## src/rtl/bus_rr_pkg.sv

```systemverilog
// Shared types and constants for the round-robin bus router.
package bus_rr_pkg;
  localparam int ID_W = 8;
  localparam logic [ID_W-1:0] BCAST_DEF = 8'hFF;

  typedef enum logic [1:0] {ST_IDLE, ST_POP, ST_PUSH} state_t;
endpackage

```

## src/rtl/bus_rr_lane.sv

```systemverilog
// One bus: round-robin grant over source FIFOs, one-packet buffer, unicast/broadcast/drop delivery.
module bus_rr_lane
  import bus_rr_pkg::*;
#(
  parameter int drvrs = 4,
  parameter int pckg_sz = 32,
  parameter logic [ID_W-1:0] broadcast = BCAST_DEF
) (
  input  logic                            clk,
  input  logic                            reset,
  input  logic [drvrs-1:0]                pndng,
  input  logic [drvrs-1:0][pckg_sz-1:0]   D_pop,
  input  logic [drvrs-1:0]                full,
  output logic [drvrs-1:0]                pop,
  output logic [drvrs-1:0]                push,
  output logic [pckg_sz-1:0]              D_push,
  output logic [15:0]                     drop_cnt
);
  localparam int PW = (drvrs > 1) ? $clog2(drvrs) : 1;

  state_t             state, state_nxt;
  logic [PW-1:0]      rr_ptr, rr_ptr_nxt, grant, grant_nxt, sel, cand;
  logic [pckg_sz-1:0] pkt, pkt_nxt, cur_pkt, d_push_nxt;
  logic [ID_W-1:0]    dest;
  logic [drvrs-1:0]   mask, pop_nxt, push_nxt;
  logic [15:0]        drop_nxt;
  logic               done, done_nxt, found, is_bcast, is_uni, ready;

  always_comb begin
    found = 1'b0;
    sel   = '0;
    cand  = '0;
    for (int i = 0; i < drvrs; i++) begin
      cand = PW'((int'(rr_ptr) + i) % drvrs);
      if (!found && pndng[cand]) begin
        found = 1'b1;
        sel   = cand;
      end
    end
  end

  // In POP the head word is still on D_pop, so delivery can be decided without a bubble.
  always_comb begin
    cur_pkt  = (state == ST_POP) ? D_pop[grant] : pkt;
    dest     = cur_pkt[pckg_sz-1 -: ID_W];
    is_bcast = (dest == broadcast);
    is_uni   = !is_bcast && (int'(dest) < drvrs);
    for (int i = 0; i < drvrs; i++)
      mask[i] = is_bcast ? (i != int'(grant)) : (is_uni && (int'(dest) == i));
    ready = ((full & mask) == '0);
  end

  always_comb begin
    state_nxt  = state;
    grant_nxt  = grant;
    rr_ptr_nxt = rr_ptr;
    pkt_nxt    = pkt;
    done_nxt   = done;
    pop_nxt    = '0;
    push_nxt   = '0;
    d_push_nxt = D_push;
    drop_nxt   = drop_cnt;
    unique case (state)
      ST_IDLE: begin
        if (found) begin
          grant_nxt    = sel;
          pop_nxt[sel] = 1'b1;
          state_nxt    = ST_POP;
        end
      end
      ST_POP: begin
        pkt_nxt   = cur_pkt;
        state_nxt = ST_PUSH;
        done_nxt  = 1'b1;
        if (!is_bcast && !is_uni) begin
          if (drop_cnt != 16'hFFFF) drop_nxt = drop_cnt + 16'd1;
        end else if (ready) begin
          push_nxt   = mask;
          d_push_nxt = cur_pkt;
        end else begin
          done_nxt = 1'b0;
        end
      end
      ST_PUSH: begin
        // done: the push (or drop) is already out this cycle, so release the bus.
        if (done) begin
          state_nxt  = ST_IDLE;
          rr_ptr_nxt = PW'((int'(grant) + 1) % drvrs);
        end else if (ready) begin
          push_nxt   = mask;
          d_push_nxt = pkt;
          done_nxt   = 1'b1;
        end
      end
      default: state_nxt = ST_IDLE;
    endcase
  end

  always_ff @(posedge clk or negedge reset) begin
    if (!reset) begin
      state    <= ST_IDLE;
      rr_ptr   <= '0;
      grant    <= '0;
      pkt      <= '0;
      done     <= 1'b0;
      pop      <= '0;
      push     <= '0;
      D_push   <= '0;
      drop_cnt <= '0;
    end else begin
      state    <= state_nxt;
      rr_ptr   <= rr_ptr_nxt;
      grant    <= grant_nxt;
      pkt      <= pkt_nxt;
      done     <= done_nxt;
      pop      <= pop_nxt;
      push     <= push_nxt;
      D_push   <= d_push_nxt;
      drop_cnt <= drop_nxt;
    end
  end
endmodule

```

## src/rtl/bus_rr_router.sv

```systemverilog
// Top: one independent round-robin lane per bus.
module bus_rr_router
  import bus_rr_pkg::*;
#(
  parameter int bits = 1,
  parameter int drvrs = 4,
  parameter int pckg_sz = 32,
  parameter logic [ID_W-1:0] broadcast = BCAST_DEF
) (
  input  logic                                   clk,
  input  logic                                   reset,
  input  logic [bits-1:0][drvrs-1:0]             pndng,
  input  logic [bits-1:0][drvrs-1:0][pckg_sz-1:0] D_pop,
  input  logic [bits-1:0][drvrs-1:0]             full,
  output logic [bits-1:0][drvrs-1:0]             pop,
  output logic [bits-1:0][drvrs-1:0]             push,
  output logic [bits-1:0][pckg_sz-1:0]           D_push,
  output logic [bits-1:0][15:0]                  drop_cnt
);
  for (genvar g = 0; g < bits; g++) begin : g_lane
    bus_rr_lane #(
      .drvrs(drvrs), .pckg_sz(pckg_sz), .broadcast(broadcast)
    ) u_lane (
      .clk(clk), .reset(reset),
      .pndng(pndng[g]), .D_pop(D_pop[g]), .full(full[g]),
      .pop(pop[g]), .push(push[g]), .D_push(D_push[g]), .drop_cnt(drop_cnt[g])
    );
  end
endmodule

```

## config.mk

```make
export PLATFORM = ihp-sg13g2
export DESIGN_NAME = bus_rr_router
export DESIGN_NICKNAME = d
export VERILOG_FILES = /design/src/rtl/bus_rr_pkg.sv /design/src/rtl/bus_rr_lane.sv /design/src/rtl/bus_rr_router.sv
export SDC_FILE = /design/constraint.sdc
export NUM_CORES = 1
export LEC_CHECK = 0
export BUFFER_PORTS_ARGS = -buffer_cell sg13g2_buf_1
export CAP_MARGIN = 20
export CORE_UTILIZATION = 44
export CTS_BUF_LIST = sg13g2_buf_2
export DETAILED_ROUTE_END_ITERATION = 6
export GPL_TIMING_DRIVEN = 0
export PLACE_DENSITY = 0.72
export SETUP_SLACK_MARGIN = 0.1
export SYNTH_ARGS = -nofsm -noshare
export SYNTH_HDL_FRONTEND = slang
export SYNTH_SLANG_ARGS = --single-unit
```

## constraint.sdc

```tcl
create_clock -name clk -period 3.8 [get_ports clk]
set_clock_uncertainty 0.2 [all_clocks]
set_input_delay 1.14 -clock clk [delete_from_list [all_inputs] [get_ports clk]]
set_output_delay 1.14 -clock clk [all_outputs]
set_load 0.03 [all_outputs]
```

==> qor.txt, run 1 <==
DRC errors left: 0
Worst path max stage delay: 230 ps
Worst Tran Pin Value: 402 ps
number of nets in the finished design: 731
crit path launch: D_pop[58]
pins over their fanout limit: 1
die area: 30,700 µm²
latest clock arrival within the worst-skew pair: 330 ps
final global-route overflow total: 0
Final Slew Violations: 0
critical path buffer and inverter count: 5
Area Overhead vs Synth: 20.8%
path class of the lowest-slack min-delay path: reg2reg
clock net sink count: 95
hold path startpoint: g_lane[0].u_lane.drop_cnt[11]$_DFFE_PN0P_
portion of the clock cycle consumed by the worst path in the final layout: 0.789
pin count of the biggest net entering global routing: 17
area leader, netlist: dfrbpq_1
routability-driven placement congestion ratio: 0.613
Well Taps: 0
ratio of cells with drive above 1 in the final layout: 0.0507
CTS HTree Levels: 4
CTS-repair resized insts: 0
antenna-violating nets left: 0
post-route non-filler standard cell count: 592
worst reg2reg path startpoint: g_lane[0].u_lane.grant[1]$_DFFE_PN0P_
x dimension of the die: 175 µm
critical path, cell by cell: buf_1 > mux4_1 > nand4_1 > o21ai_1 > and2_1 > buf_1 > a221oi_1 > nand3_1 > buf_4 > buf_8 > buf_1 > mux2_1
Pre-Repair DR Iteration Count: 4
outcome: complete, but fails checks
initial core utilization: 0.455
Synth Net Count: 486
DRT iter0 DRCs: 189
distinct cell type count after synthesis: 33
number of top-level pins: 194
master of the slowest instance on the critical path: mux4_1
maximum count of clock buffers along a single path: 2
via count of the first global-routing pass: 4,060
number of antenna repair diodes: 0
row count: 36
netlist area before placement: 8650 µm²
number of warning messages in the yosys log: 1
clock-pin slew of the registers on the worst-case setup and hold paths: 70 ps
buffer cell driving the clock tree root: buf_2
DP Wirelength: 16.4 mm
Seq/Total Area, Yosys: 0.538
most frequent cells in the layout: 242 x buf_1, 95 x dfrbpq_1, 65 x mux2_1
maximum operating frequency: 0.334 GHz
vertical die dimension: 175 µm
Core ar.: 19,000 µm²
buffers added on ports: 193
highest net fanout along the worst path: 8
hold slack: 100 ps
clock tree from TritonCTS: done
critical path capture point type: flip-flop
setup TNS: 0 ps
setup repair after global routing missed its margin: false
count of buffers added by post-CTS timing repair for setup: 0
Worst Setup Start Kind: input pin
number of antenna violations at the first check in global routing: 0
wire length per cell: 33.1 µm
setup-violating endpoint count in the final report: 0
minimum period implied by the final worst setup slack: 3000 ps
top cells by area, synth: dfrbpq_1 54%, mux4_1 14%, mux2_1 14%
share of the synthesized area in the top cell type: 0.538
relative slew slack: 0.840
CTS buffer count: 17
global-route wire length before repair: 29.3 mm
hold buffer count at CTS: 0
number of hold-slack violations in the final timing report: 0
power density relative to cell area: 400 nW/µm²
total number of vias: 3,579
class of the most critical setup path: in2reg
most common library cell in the layout ignoring fill and taps: buf_1
number of instances in the synthesized netlist: 348
global router's overall resource usage: 0.0862
Worst EP required: 3820 ps
leakage dissipation: 591 nW
Crit path top cell by count: buf_1
vias per cell: 6.05
Max IR drop VDD: 0.00364 V
cell class contributing the biggest share of worst-path delay: buffers and inverters
data arrival time of the critical path: 3010 ps
total wire length: 19.6 mm
violations in the final reports: max-fanout violations
Cells after DPL: 574
number of storage elements in the synthesis netlist: 95
number of max-cap violations: 0
average footprint of a synthesized cell: 24.9 µm²
==> stage by stage <==
step	util	setup slack, ps	cell area, µm²	total power [mW]
floorplan	-	1090	8650	3.46
detailed placement	0.541	479	10300	3.94
CTS	0.550	826	10500	4.22
global route	0.550	704	10500	4.40
finish	0.550	803	10500	4.18
global placement	0.529	11.7	10100	3.85
==> cell type report <==
cell class,count,area (µm²)
clock inverter,1,5.44
timing repair buffer,226,1640
fill,1014,8560
multi-input combinational,218,3660
inverter,9,49.0
buffer,26,290
clock buffer,17,154
sequential,95,4650
==> sequential cells by signal, summed over array words and instances (netlist names) <==
signal                  flops
g_lane.u_lane.drop_cnt     16
g_lane.u_lane.rr_ptr        2
g_lane.u_lane.push          4
g_lane.u_lane.state         2
g_lane.u_lane.pkt          32
g_lane.u_lane.D_push       32
g_lane.u_lane.done          1
g_lane.u_lane.grant         2
g_lane.u_lane.pop           4
==> kinds of logic after synthesis <==
kind of cell / Yosys count / synth area share
AOI/OAI and AO/OA: 27 / 0.0321
DFF: 95 / 0.538
buffers and inverters: 35 / 0.0392
xor gates and xnor gates: 15 / 0.0252
muxes: 98 / 0.280
and+or+nand+nor: 78 / 0.0860
==> final timing paths <==
path,end,slack [ps],cells past startpoint
max,g_lane[0].u_lane.D_push[22]$_DFFE_PN0P_,800,12
min,g_lane[0].u_lane.drop_cnt[11]$_DFFE_PN0P_,100,1
max reg2reg,g_lane[0].u_lane.D_push[22]$_DFFE_PN0P_,980,14
min reg2reg,g_lane[0].u_lane.drop_cnt[11]$_DFFE_PN0P_,100,1
max in group asynchronous,g_lane[0].u_lane.pkt[17]$_DFFE_PN0P_,1620,5
min in group asynchronous,g_lane[0].u_lane.pkt[22]$_DFFE_PN0P_,1090,3
==> routing by layer <==
layer	GRT usage	wire [µm]	vias up
Metal1	-	-	1882
Metal2	0.204	9920	1663
Metal3	0.147	9410	34
Metal4	0	249	0
Metal5	0	0	-
==> power breakdown <==
| part | switching [mW] | internal [mW] |
|---|---|---|
| combinational | 0.857 | 0.949 |
| sequential | 0.129 | 1.95 |
| clock | 0.206 | 0.0884 |
==> Yosys cell counts <==
cell	number
and2_1	5
a221oi_1	2
buf_2	3
and4_1	3
a22oi_1	3
a21oi_1	7
nand2_1	13
xor2_1	1
mux4_1	32
mux2_2	1
or2_1	1
xnor2_1	14
nor4_1	3
buf_4	2
nand3b_1	1
nand2b_1	6
nand4_1	8
buf_8	5
and3_1	5
nor2b_1	4
dfrbpq_1	95
o21ai_1	11
nor4_2	1
nor2_1	11
mux2_1	65
or4_1	1
or3_1	1
inv_1	9
a21o_1	3
nor3_1	3
nand3_1	12
buf_1	16
a21oi_2	1
(Power assumes the default switching activity.)
==> inputs of run 2 (changes only) <==
PLACE_DENSITY = 0.75   (was 0.72)
clock period = 2.5 ns   (was 3.8 ns; I/O delays follow)
==> run 2 against run 1 <==
  * The run still ends with max-fanout violations unresolved
  * Total power increased by 57%
  * Global-route usage down 0.051 points
  * Hold slack better by 8.3 ps
==> qor.txt, run 2 (synthesis results as in run 1) <==
total wire length: 19.6 mm (about the same)
x dimension of the die: 175 µm (unchanged)
number of nets in the finished design: 754 (+3.1%)
number of max-cap violations: 0 (unchanged)
final global-route overflow total: 0 (unchanged)
pins over their fanout limit: 1 (unchanged)
Area Overhead vs Synth: 23.9%
row count: 36 (unchanged)
number of antenna violations at the first check in global routing: 0 (unchanged)
minimum period implied by the final worst setup slack: 2350 ps
clock tree from TritonCTS: done
relative contribution of combinational cells to total power: 0.448 (+0.016)
Cells after DPL: 573 (-0.17%)
global-route wire length before repair: 29.5 mm (+0.61%)
portion of the clock cycle consumed by the worst path in the final layout: 0.942
vias per cell: 5.97 (-1.3%)
number of hold-slack violations in the final timing report: 0 (unchanged)
CTS HTree Levels: 4 (unchanged)
post-route non-filler standard cell count: 615 (+3.9%)
power dissipated by switching net loads: 1.86 mW (+56%)
most frequent cells in the layout: 258 x buf_1, 94 x dfrbpq_1, 65 x mux2_1
Max IR drop VDD: 0.00396 V (+9.0%)
worst setup slack after placement: -343 ps (-822 ps)
path class of the lowest-slack min-delay path: reg2reg
final design instance area without fill: 10,700 µm² (+2.6%)
clock-pin slew of the registers on the worst-case setup and hold paths: 80 ps (about the same)
setup-violating endpoint count in the final report: 0 (unchanged)
total number of vias: 3,671 (+2.6%)
Final Power: 6.55 mW (+57%)
Worst EP required: 2500 ps (-1320 ps)
DP Wirelength: 16.3 mm (-0.22%)
setup repair after global routing missed its margin: true
switching portion of total power: 0.284 (-0.00100)
highest net fanout along the worst path: 8 (unchanged)
maximum operating frequency: 0.425 GHz
critical path, cell by cell: buf_8 > buf_8 > buf_16 > mux4_1 > mux2_2 > buf_1 > buf_1 > buf_1 > buf_1 > buf_1 > buf_1 > buf_1 > buf_1 > buf_1 > buf_1 > buf_1 > buf_1 > buf_1 > buf_1 > buf_1 > buf_1 > nand3_1 > a21oi_1
initial core utilization: 0.455 (unchanged)
pin count of the biggest net entering global routing: 17 (unchanged)
critical path capture point type: flip-flop
via count of the first global-routing pass: 4,070 (+0.25%)
outcome: complete, but fails checks
master of the slowest instance on the critical path: mux4_1
Crit path top cell by count: buf_1
routability-driven placement congestion ratio: 0.600 (-2.1%)
Worst Setup Start Kind: flip-flop
DRT iter0 DRCs: 181 (-4.2%)
latest clock arrival within the worst-skew pair: 340 ps (about the same)
DRC errors left: 0 (unchanged)
largest registers: g_lane.u_lane.D_push: 32 flops, g_lane.u_lane.pkt: 32 flops, g_lane.u_lane.drop_cnt: 16 flops
hold slack: 109 ps (+8.34 ps)
relative slew slack: 0.844 (+0.00441)
CTS buffer count: 17 (unchanged)
most common library cell in the layout ignoring fill and taps: buf_1
buffer cell driving the clock tree root: buf_2
data arrival time of the critical path: 2350 ps (-660 ps)
number of top-level pins: 194 (unchanged)
hold buffer count at CTS: 0 (unchanged)
global router's overall resource usage: 0.0857 (-0.000514)
antenna-violating nets left: 0 (unchanged)
ratio of cells with drive above 1 in the final layout: 0.0634 (+0.0127)
Pre-Repair DR Iteration Count: 4 (unchanged)
Int Power: 4.69 mW (+57%)
setup TNS: 0 ps (unchanged)
slack of the critical path: 146 ps (-657 ps)
Worst path max stage delay: 220 ps (about the same)
class of the most critical setup path: reg2reg
Well Taps: 0 (unchanged)
leakage dissipation: 583 nW (-1.4%)
post-place instance area: 10,300 µm² (about the same)
number of antenna repair diodes: 0 (unchanged)
clock net sink count: 95 (unchanged)
Core ar.: 19,000 µm² (unchanged)
buffers added on ports: 193 (unchanged)
power density relative to cell area: 611 nW/µm² (+53%)
proportion of power drawn by flip-flops and latches: 0.484 (-0.014)
violations in the final reports: max-fanout violations
Worst Tran Pin Value: 391 ps (-11.1 ps)
die area: 30,700 µm² (unchanged)
maximum count of clock buffers along a single path: 2 (unchanged)
utilization after layout: 0.564 (+0.0142)
Clock Power Share: 0.068 (-0.003)
wire length per cell: 31.8 µm (-3.7%)
vertical die dimension: 175 µm (unchanged)
Final Slew Violations: 0 (unchanged)
## run 2: repair_timing
action	CTS	global route
setup endpoints to repair	40	32
pin swaps	1	4
resized for setup	6	13
cloned	0	0
setup buffers	1	23
## run 2: cell type report
cell class,instances,area (µm²)
plain buffers,26,307
clock buffers,17,154
clock inverters,1,5.44
fillers,988,8290
inverters,9,49.0
multi-input cells,218,3670
flip-flops and latches,95,4660
repair buffers,249,1890
## run 2: worst paths after layout
check	from	end	slack (ps)	cells after the start
worst max register to register	g_lane[0].u_lane.grant[1]$_DFFE_PN0P_	g_lane[0].u_lane.push[2]$_DFF_PN0_	150	23
worst min register to register	g_lane[0].u_lane.drop_cnt[5]$_DFFE_PN0P_	g_lane[0].u_lane.drop_cnt[5]$_DFFE_PN0P_	110	1
worst min-delay path	g_lane[0].u_lane.drop_cnt[5]$_DFFE_PN0P_	g_lane[0].u_lane.drop_cnt[5]$_DFFE_PN0P_	110	1
max in group asynchronous	reset	g_lane[0].u_lane.D_push[5]$_DFFE_PN0P_	780	5
min in group asynchronous	reset	g_lane[0].u_lane.D_push[20]$_DFFE_PN0P_	750	3
worst max-delay path	g_lane[0].u_lane.grant[1]$_DFFE_PN0P_	g_lane[0].u_lane.push[2]$_DFF_PN0_	150	23
## run 2: critical path: cells and delay by family, from the launching register on
| kind | cells | cell delay (ps) |
|---|---|---|
| simple gates | 1 | 90 |
| mux | 2 | 360 |
| buf+inv | 19 | 1280 |
| compound gates | 1 | 90 |
| flops | 1 | 200 |
## run 2: per-layer routing
layer   track usage  routed length (µm)
Metal2        0.201                9650
Metal3        0.147                9660
Metal4            0                 279
Metal5            0                   0
## run 2: power groups by stage
stage / clock network, mW / registers (mW) / logic [mW]
after floorplan: 0 / 3.46 / 1.80
after global placement: 0 / 3.21 / 2.64
after detailed placement: 0 / 3.21 / 2.77
after CTS: 0.459 / 3.18 / 2.77
after global routing: 0.511 / 3.22 / 3.15
final: 0.445 / 3.17 / 2.93
==> inputs of run 3 (changes only) <==
ABC_AREA = 1   (was unset)
CORE_MARGIN = 20   (was unset)
PLACE_DENSITY = 0.74   (was 0.75)
==> run 3 against run 2 <==
  * The flow still finishes with violations (max-fanout violations)
  * Via count grew 55%
  * Critical path depth decreased by 2
  * Fmax up 0.84%
  * Sequential power grew 1%
  * Register-to-register slack improved by 20 ps
  * Area after synthesis up 7.0%
  * Worst setup slack gained 20 ps
  * Hold slack worse by 15 ps
  * Sequential share of layout area decreased by 4.4 points
  * Routed wire length up 40%
  * Critical endpoint is now g_lane[0].u_lane.D_push[20]$_DFFE_PN0P_
  * Highest routed layer is now Metal5
==> qor.txt, run 3 <==
critical path, cell by cell: buf_8 > buf_4 > buf_2 > buf_4 > nand3_1 > nand2_1 > nor2b_1 > nand2_1 > nand2b_1 > nand2_1 > nor2_2 > buf_1 > nand4_1 > a21oi_2 > nor2_1 > nand3_1 > buf_4 > buf_4 > buf_8 > nand2_1 > nand2_1
DRC errors left: 0 (unchanged)
wire length per cell: 29.5 µm (-7.5%)
global router's overall resource usage: 0.102 (+0.0162)
Core ar.: 20,200 µm² (+6.3%)
Seq/Total Area, Yosys: 0.503 (-0.0354)
clock-pin slew of the registers on the worst-case setup and hold paths: 70 ps (about the same)
worst reg2reg path startpoint: g_lane[0].u_lane.grant[1]$_DFFE_PN0P_
most frequent cells in the layout: 304 x buf_1, 109 x nand2_1, 91 x dfrbpq_1
top cells by area, synth: dfrbpq_1 50%, nand2_1 8.9%, nand3_1 6.1%
DRT iter0 DRCs: 501 (+180%)
antenna-violating nets left: 0 (unchanged)
most common library cell in the layout ignoring fill and taps: buf_1
average footprint of a synthesized cell: 15.3 µm² (-38%)
critical path buffer and inverter count: 8 (-11)
Worst path max stage delay: 200 ps (-20 ps)
Well Taps: 0 (unchanged)
slack of the critical path: 165 ps (+19.5 ps)
area leader, netlist: dfrbpq_1
total wire length: 27.4 mm (+40%)
outcome: complete, but fails checks
minimum period implied by the final worst setup slack: 2330 ps (-19.5 ps)
post-place instance area: 11,000 µm² (+7.1%)
final global-route overflow total: 0 (unchanged)
buffers added on ports: 193 (unchanged)
x dimension of the die: 185 µm (+5.6%)
DRT Metal2 WL: 14.7 mm (+53%)
largest registers: g_lane.u_lane.D_push: 32 flops, g_lane.u_lane.pkt: 32 flops, g_lane.u_lane.drop_cnt: 16 flops
logic depth of the worst setup path including buffers: 21 (-8.7%)
Int Power: 4.62 mW (-1.5%)
wire length on Metal3: 10.6 mm (+9.4%)
number of warning messages in the yosys log: 1 (unchanged)
power dissipated by switching net loads: 2.79 mW (+50%)
ratio of cells with drive above 1 in the final layout: 0.111 (+0.0473)
hold slack: 93.9 ps (-14.9 ps)
number of top-level pins: 194 (unchanged)
highest net fanout along the worst path: 8 (unchanged)
portion of the clock cycle consumed by the worst path in the final layout: 0.934 (-0.00780)
worst setup slack after placement: -313 ps (+30.0 ps)
path class of the lowest-slack min-delay path: reg2reg
R2R cell count: 21 (-8.7%)
Final Slew Violations: 0 (unchanged)
Pre-Repair DR Iteration Count: 4 (unchanged)
Worst Setup Start Kind: flip-flop
DP Wirelength: 21.5 mm (+32%)
number of hold-slack violations in the final timing report: 0 (unchanged)
Crit path top cell by count: nand2_1
switching portion of total power: 0.376 (+0.0923)
via count of the first global-routing pass: 5,210 (+28%)
most instantiated library cell after synthesis: nand2_1
clock tree from TritonCTS: done
share of the synthesized area in the top cell type: 0.503 (-0.0354)
critical path capture point type: flip-flop
relative slew slack: 0.900 (+0.0562)
netlist area before placement: 9260 µm² (+7.0%)
global-route wire length before repair: 38.4 mm (+30%)
final design instance area without fill: 12,000 µm² (+12%)
number of antenna repair diodes: 0 (unchanged)
crit path to: g_lane[0].u_lane.D_push[20]$_DFFE_PN0P_
relative contribution of combinational cells to total power: 0.504 (+0.056)
latest clock arrival within the worst-skew pair: 340 ps (about the same)
crit path launch: g_lane[0].u_lane.grant[1]$_DFFE_PN0P_
maximum count of clock buffers along a single path: 2 (unchanged)
Worst EP required: 2510 ps (about the same)
register-to-register setup slack: 170 ps (+20 ps)
maximum operating frequency: 0.428 GHz (+0.84%)
clock net sink count: 95 (unchanged)
pin count of the biggest net entering global routing: 17 (unchanged)
Cells after DPL: 846 (+48%)
setup repair after global routing missed its margin: false
pins over their fanout limit: 1 (unchanged)
Synth Net Count: 742 (+53%)
CTS buffer count: 17 (unchanged)
row count: 37 (+2.8%)
vertical die dimension: 185 µm (+5.6%)
die area: 34,300 µm² (+12%)
commonest register cell after synthesis: dfrbpq_1
class of the most critical setup path: reg2reg
Worst Tran Pin Value: 250 ps (-141 ps)
number of max-cap violations: 0 (unchanged)
post-route non-filler standard cell count: 930 (+51%)
Area Overhead vs Synth: 29.1%
leakage dissipation: 576 nW (-1.1%)
initial core utilization: 0.458 (+0.00316)
total number of vias: 5,676 (+55%)
number of antenna violations at the first check in global routing: 0 (unchanged)
CTS HTree Levels: 4 (unchanged)
Clock Power Share: 0.063 (-0.005)
cell class contributing the biggest share of worst-path delay: simple AND/OR/NAND/NOR gates
violations in the final reports: max-fanout violations
setup-violating endpoint count in the final report: 0 (unchanged)
number of instances in the synthesized netlist: 604 (+74%)
power density relative to cell area: 620 nW/µm² (+1.4%)
Metal4 layer wire length in the routed design: 2.00 mm (+620%)
Max IR drop VDD: 0.0217 V (+450%)
proportion of power drawn by flip-flops and latches: 0.434 (-0.050)
master of the slowest instance on the critical path: dfrbpq_1
buffer cell driving the clock tree root: buf_2
distinct cell type count after synthesis: 28 (-15%)
Final Power: 7.41 mW (+13%)
vias per cell: 6.10 (+2.2%)
data arrival time of the critical path: 2340 ps (about the same)
fill count: 1,132 (+15%)
routability-driven placement congestion ratio: 0.554 (-7.8%)
number of storage elements in the synthesis netlist: 95 (unchanged)
commonest cells in the synthesized netlist: 114 x nand2_1, 95 x dfrbpq_1, 62 x nand3_1
number of nets in the finished design: 1,069 (+42%)
end of the worst register-to-register path: g_lane[0].u_lane.D_push[20]$_DFFE_PN0P_
[run 3: changes by cell type after synthesis, moves of 32 or more]
cell / delta
nand2_1: +101
inv_1: +45
nand3_1: +50
mux2_1: -65
a21oi_1: +39
mux4_1: -32
[run 3: cell type report]
class,count,area [µm²],share of cell area
plain buffers,36,528,0.0442
clock buffers,17,154,0.0129
clock inverters,1,5.44,0.000455
inverters,58,325,0.0272
multi-input cells,415,3880,0.325
flip-flops and latches,95,4660,0.390
repair buffers,308,2400,0.201
[run 3: cell families after synthesis]
logic type	after synthesis	synth area share
and+or+nand+nor	284	0.256
AOI/OAI and AO/OA	119	0.137
DFF	95	0.503
buffers and inverters	94	0.0856
xor gates and xnor gates	12	0.0188
[run 3: routing by layer]
layer | global-route usage | share of wire | vias to the layer above
Metal1 | - | - | 2748
Metal2 | 0.271 | 0.54 | 2640
Metal3 | 0.143 | 0.39 | 278
Metal4 | 0.00927 | 0.073 | 10
Metal5 | 0 | 0.0043 | -
[run 3: power groups by stage]
| stage | Combinational (mW) | Sequential (mW) | Clock, mW |
|---|---|---|---|
| floorplan | 1.83 | 3.55 | 0 |
| global placement | 2.95 | 3.25 | 0 |
| detailed placement | 3.18 | 3.26 | 0 |
| CTS | 3.31 | 3.22 | 0.471 |
| global route | 4.08 | 3.25 | 0.527 |
| finish | 3.73 | 3.21 | 0.464 |
[run 3: worst reg2reg max path: stages, from the launching register on]
cell and delay, ps:
dfrbpq_1 200, buf_8 80, buf_4 90, buf_2 90
buf_4 90, nand3_1 50, nand2_1 60, nor2b_1 150
nand2_1 80, nand2b_1 50, nand2_1 60, nor2_2 130
buf_1 100, nand4_1 180, a21oi_2 120, nor2_1 50
nand3_1 50, buf_4 110, buf_4 110, buf_8 90
nand2_1 60, nand2_1 40
[run 3: worst min path at each step]
stage,startpoint,end,slack [ps],cells past startpoint
finish,g_lane[0].u_lane.D_push[19]$_DFFE_PN0P_,g_lane[0].u_lane.D_push[19]$_DFFE_PN0P_,90,2
global route,g_lane[0].u_lane.D_push[22]$_DFFE_PN0P_,g_lane[0].u_lane.D_push[22]$_DFFE_PN0P_,110,2
CTS,g_lane[0].u_lane.D_push[8]$_DFFE_PN0P_,g_lane[0].u_lane.D_push[8]$_DFFE_PN0P_,100,2
detailed placement,g_lane[0].u_lane.D_push[8]$_DFFE_PN0P_,g_lane[0].u_lane.D_push[8]$_DFFE_PN0P_,80,2
global placement,g_lane[0].u_lane.D_push[19]$_DFFE_PN0P_,g_lane[0].u_lane.D_push[19]$_DFFE_PN0P_,70,2
floorplan,g_lane[0].u_lane.pkt[0]$_DFFE_PN0P_,g_lane[0].u_lane.pkt[0]$_DFFE_PN0P_,80,2
[run 3: what timing repair did]
item / in CTS / in global routing
hold buffers: 0 / 0
resized for setup: 27 / 38
setup buffers: 14 / 51
pin swaps: 7 / 13
setup endpoints to repair: 51 / 47
[run 3: stage by stage]
step | setup TNS [ps] | util
floorplan | 0 | -
detailed placement | -9870 | 0.545
finish | 0 | 0.592
global placement | -82790 | 0.528
CTS | 0 | 0.562
global route | 0 | 0.592
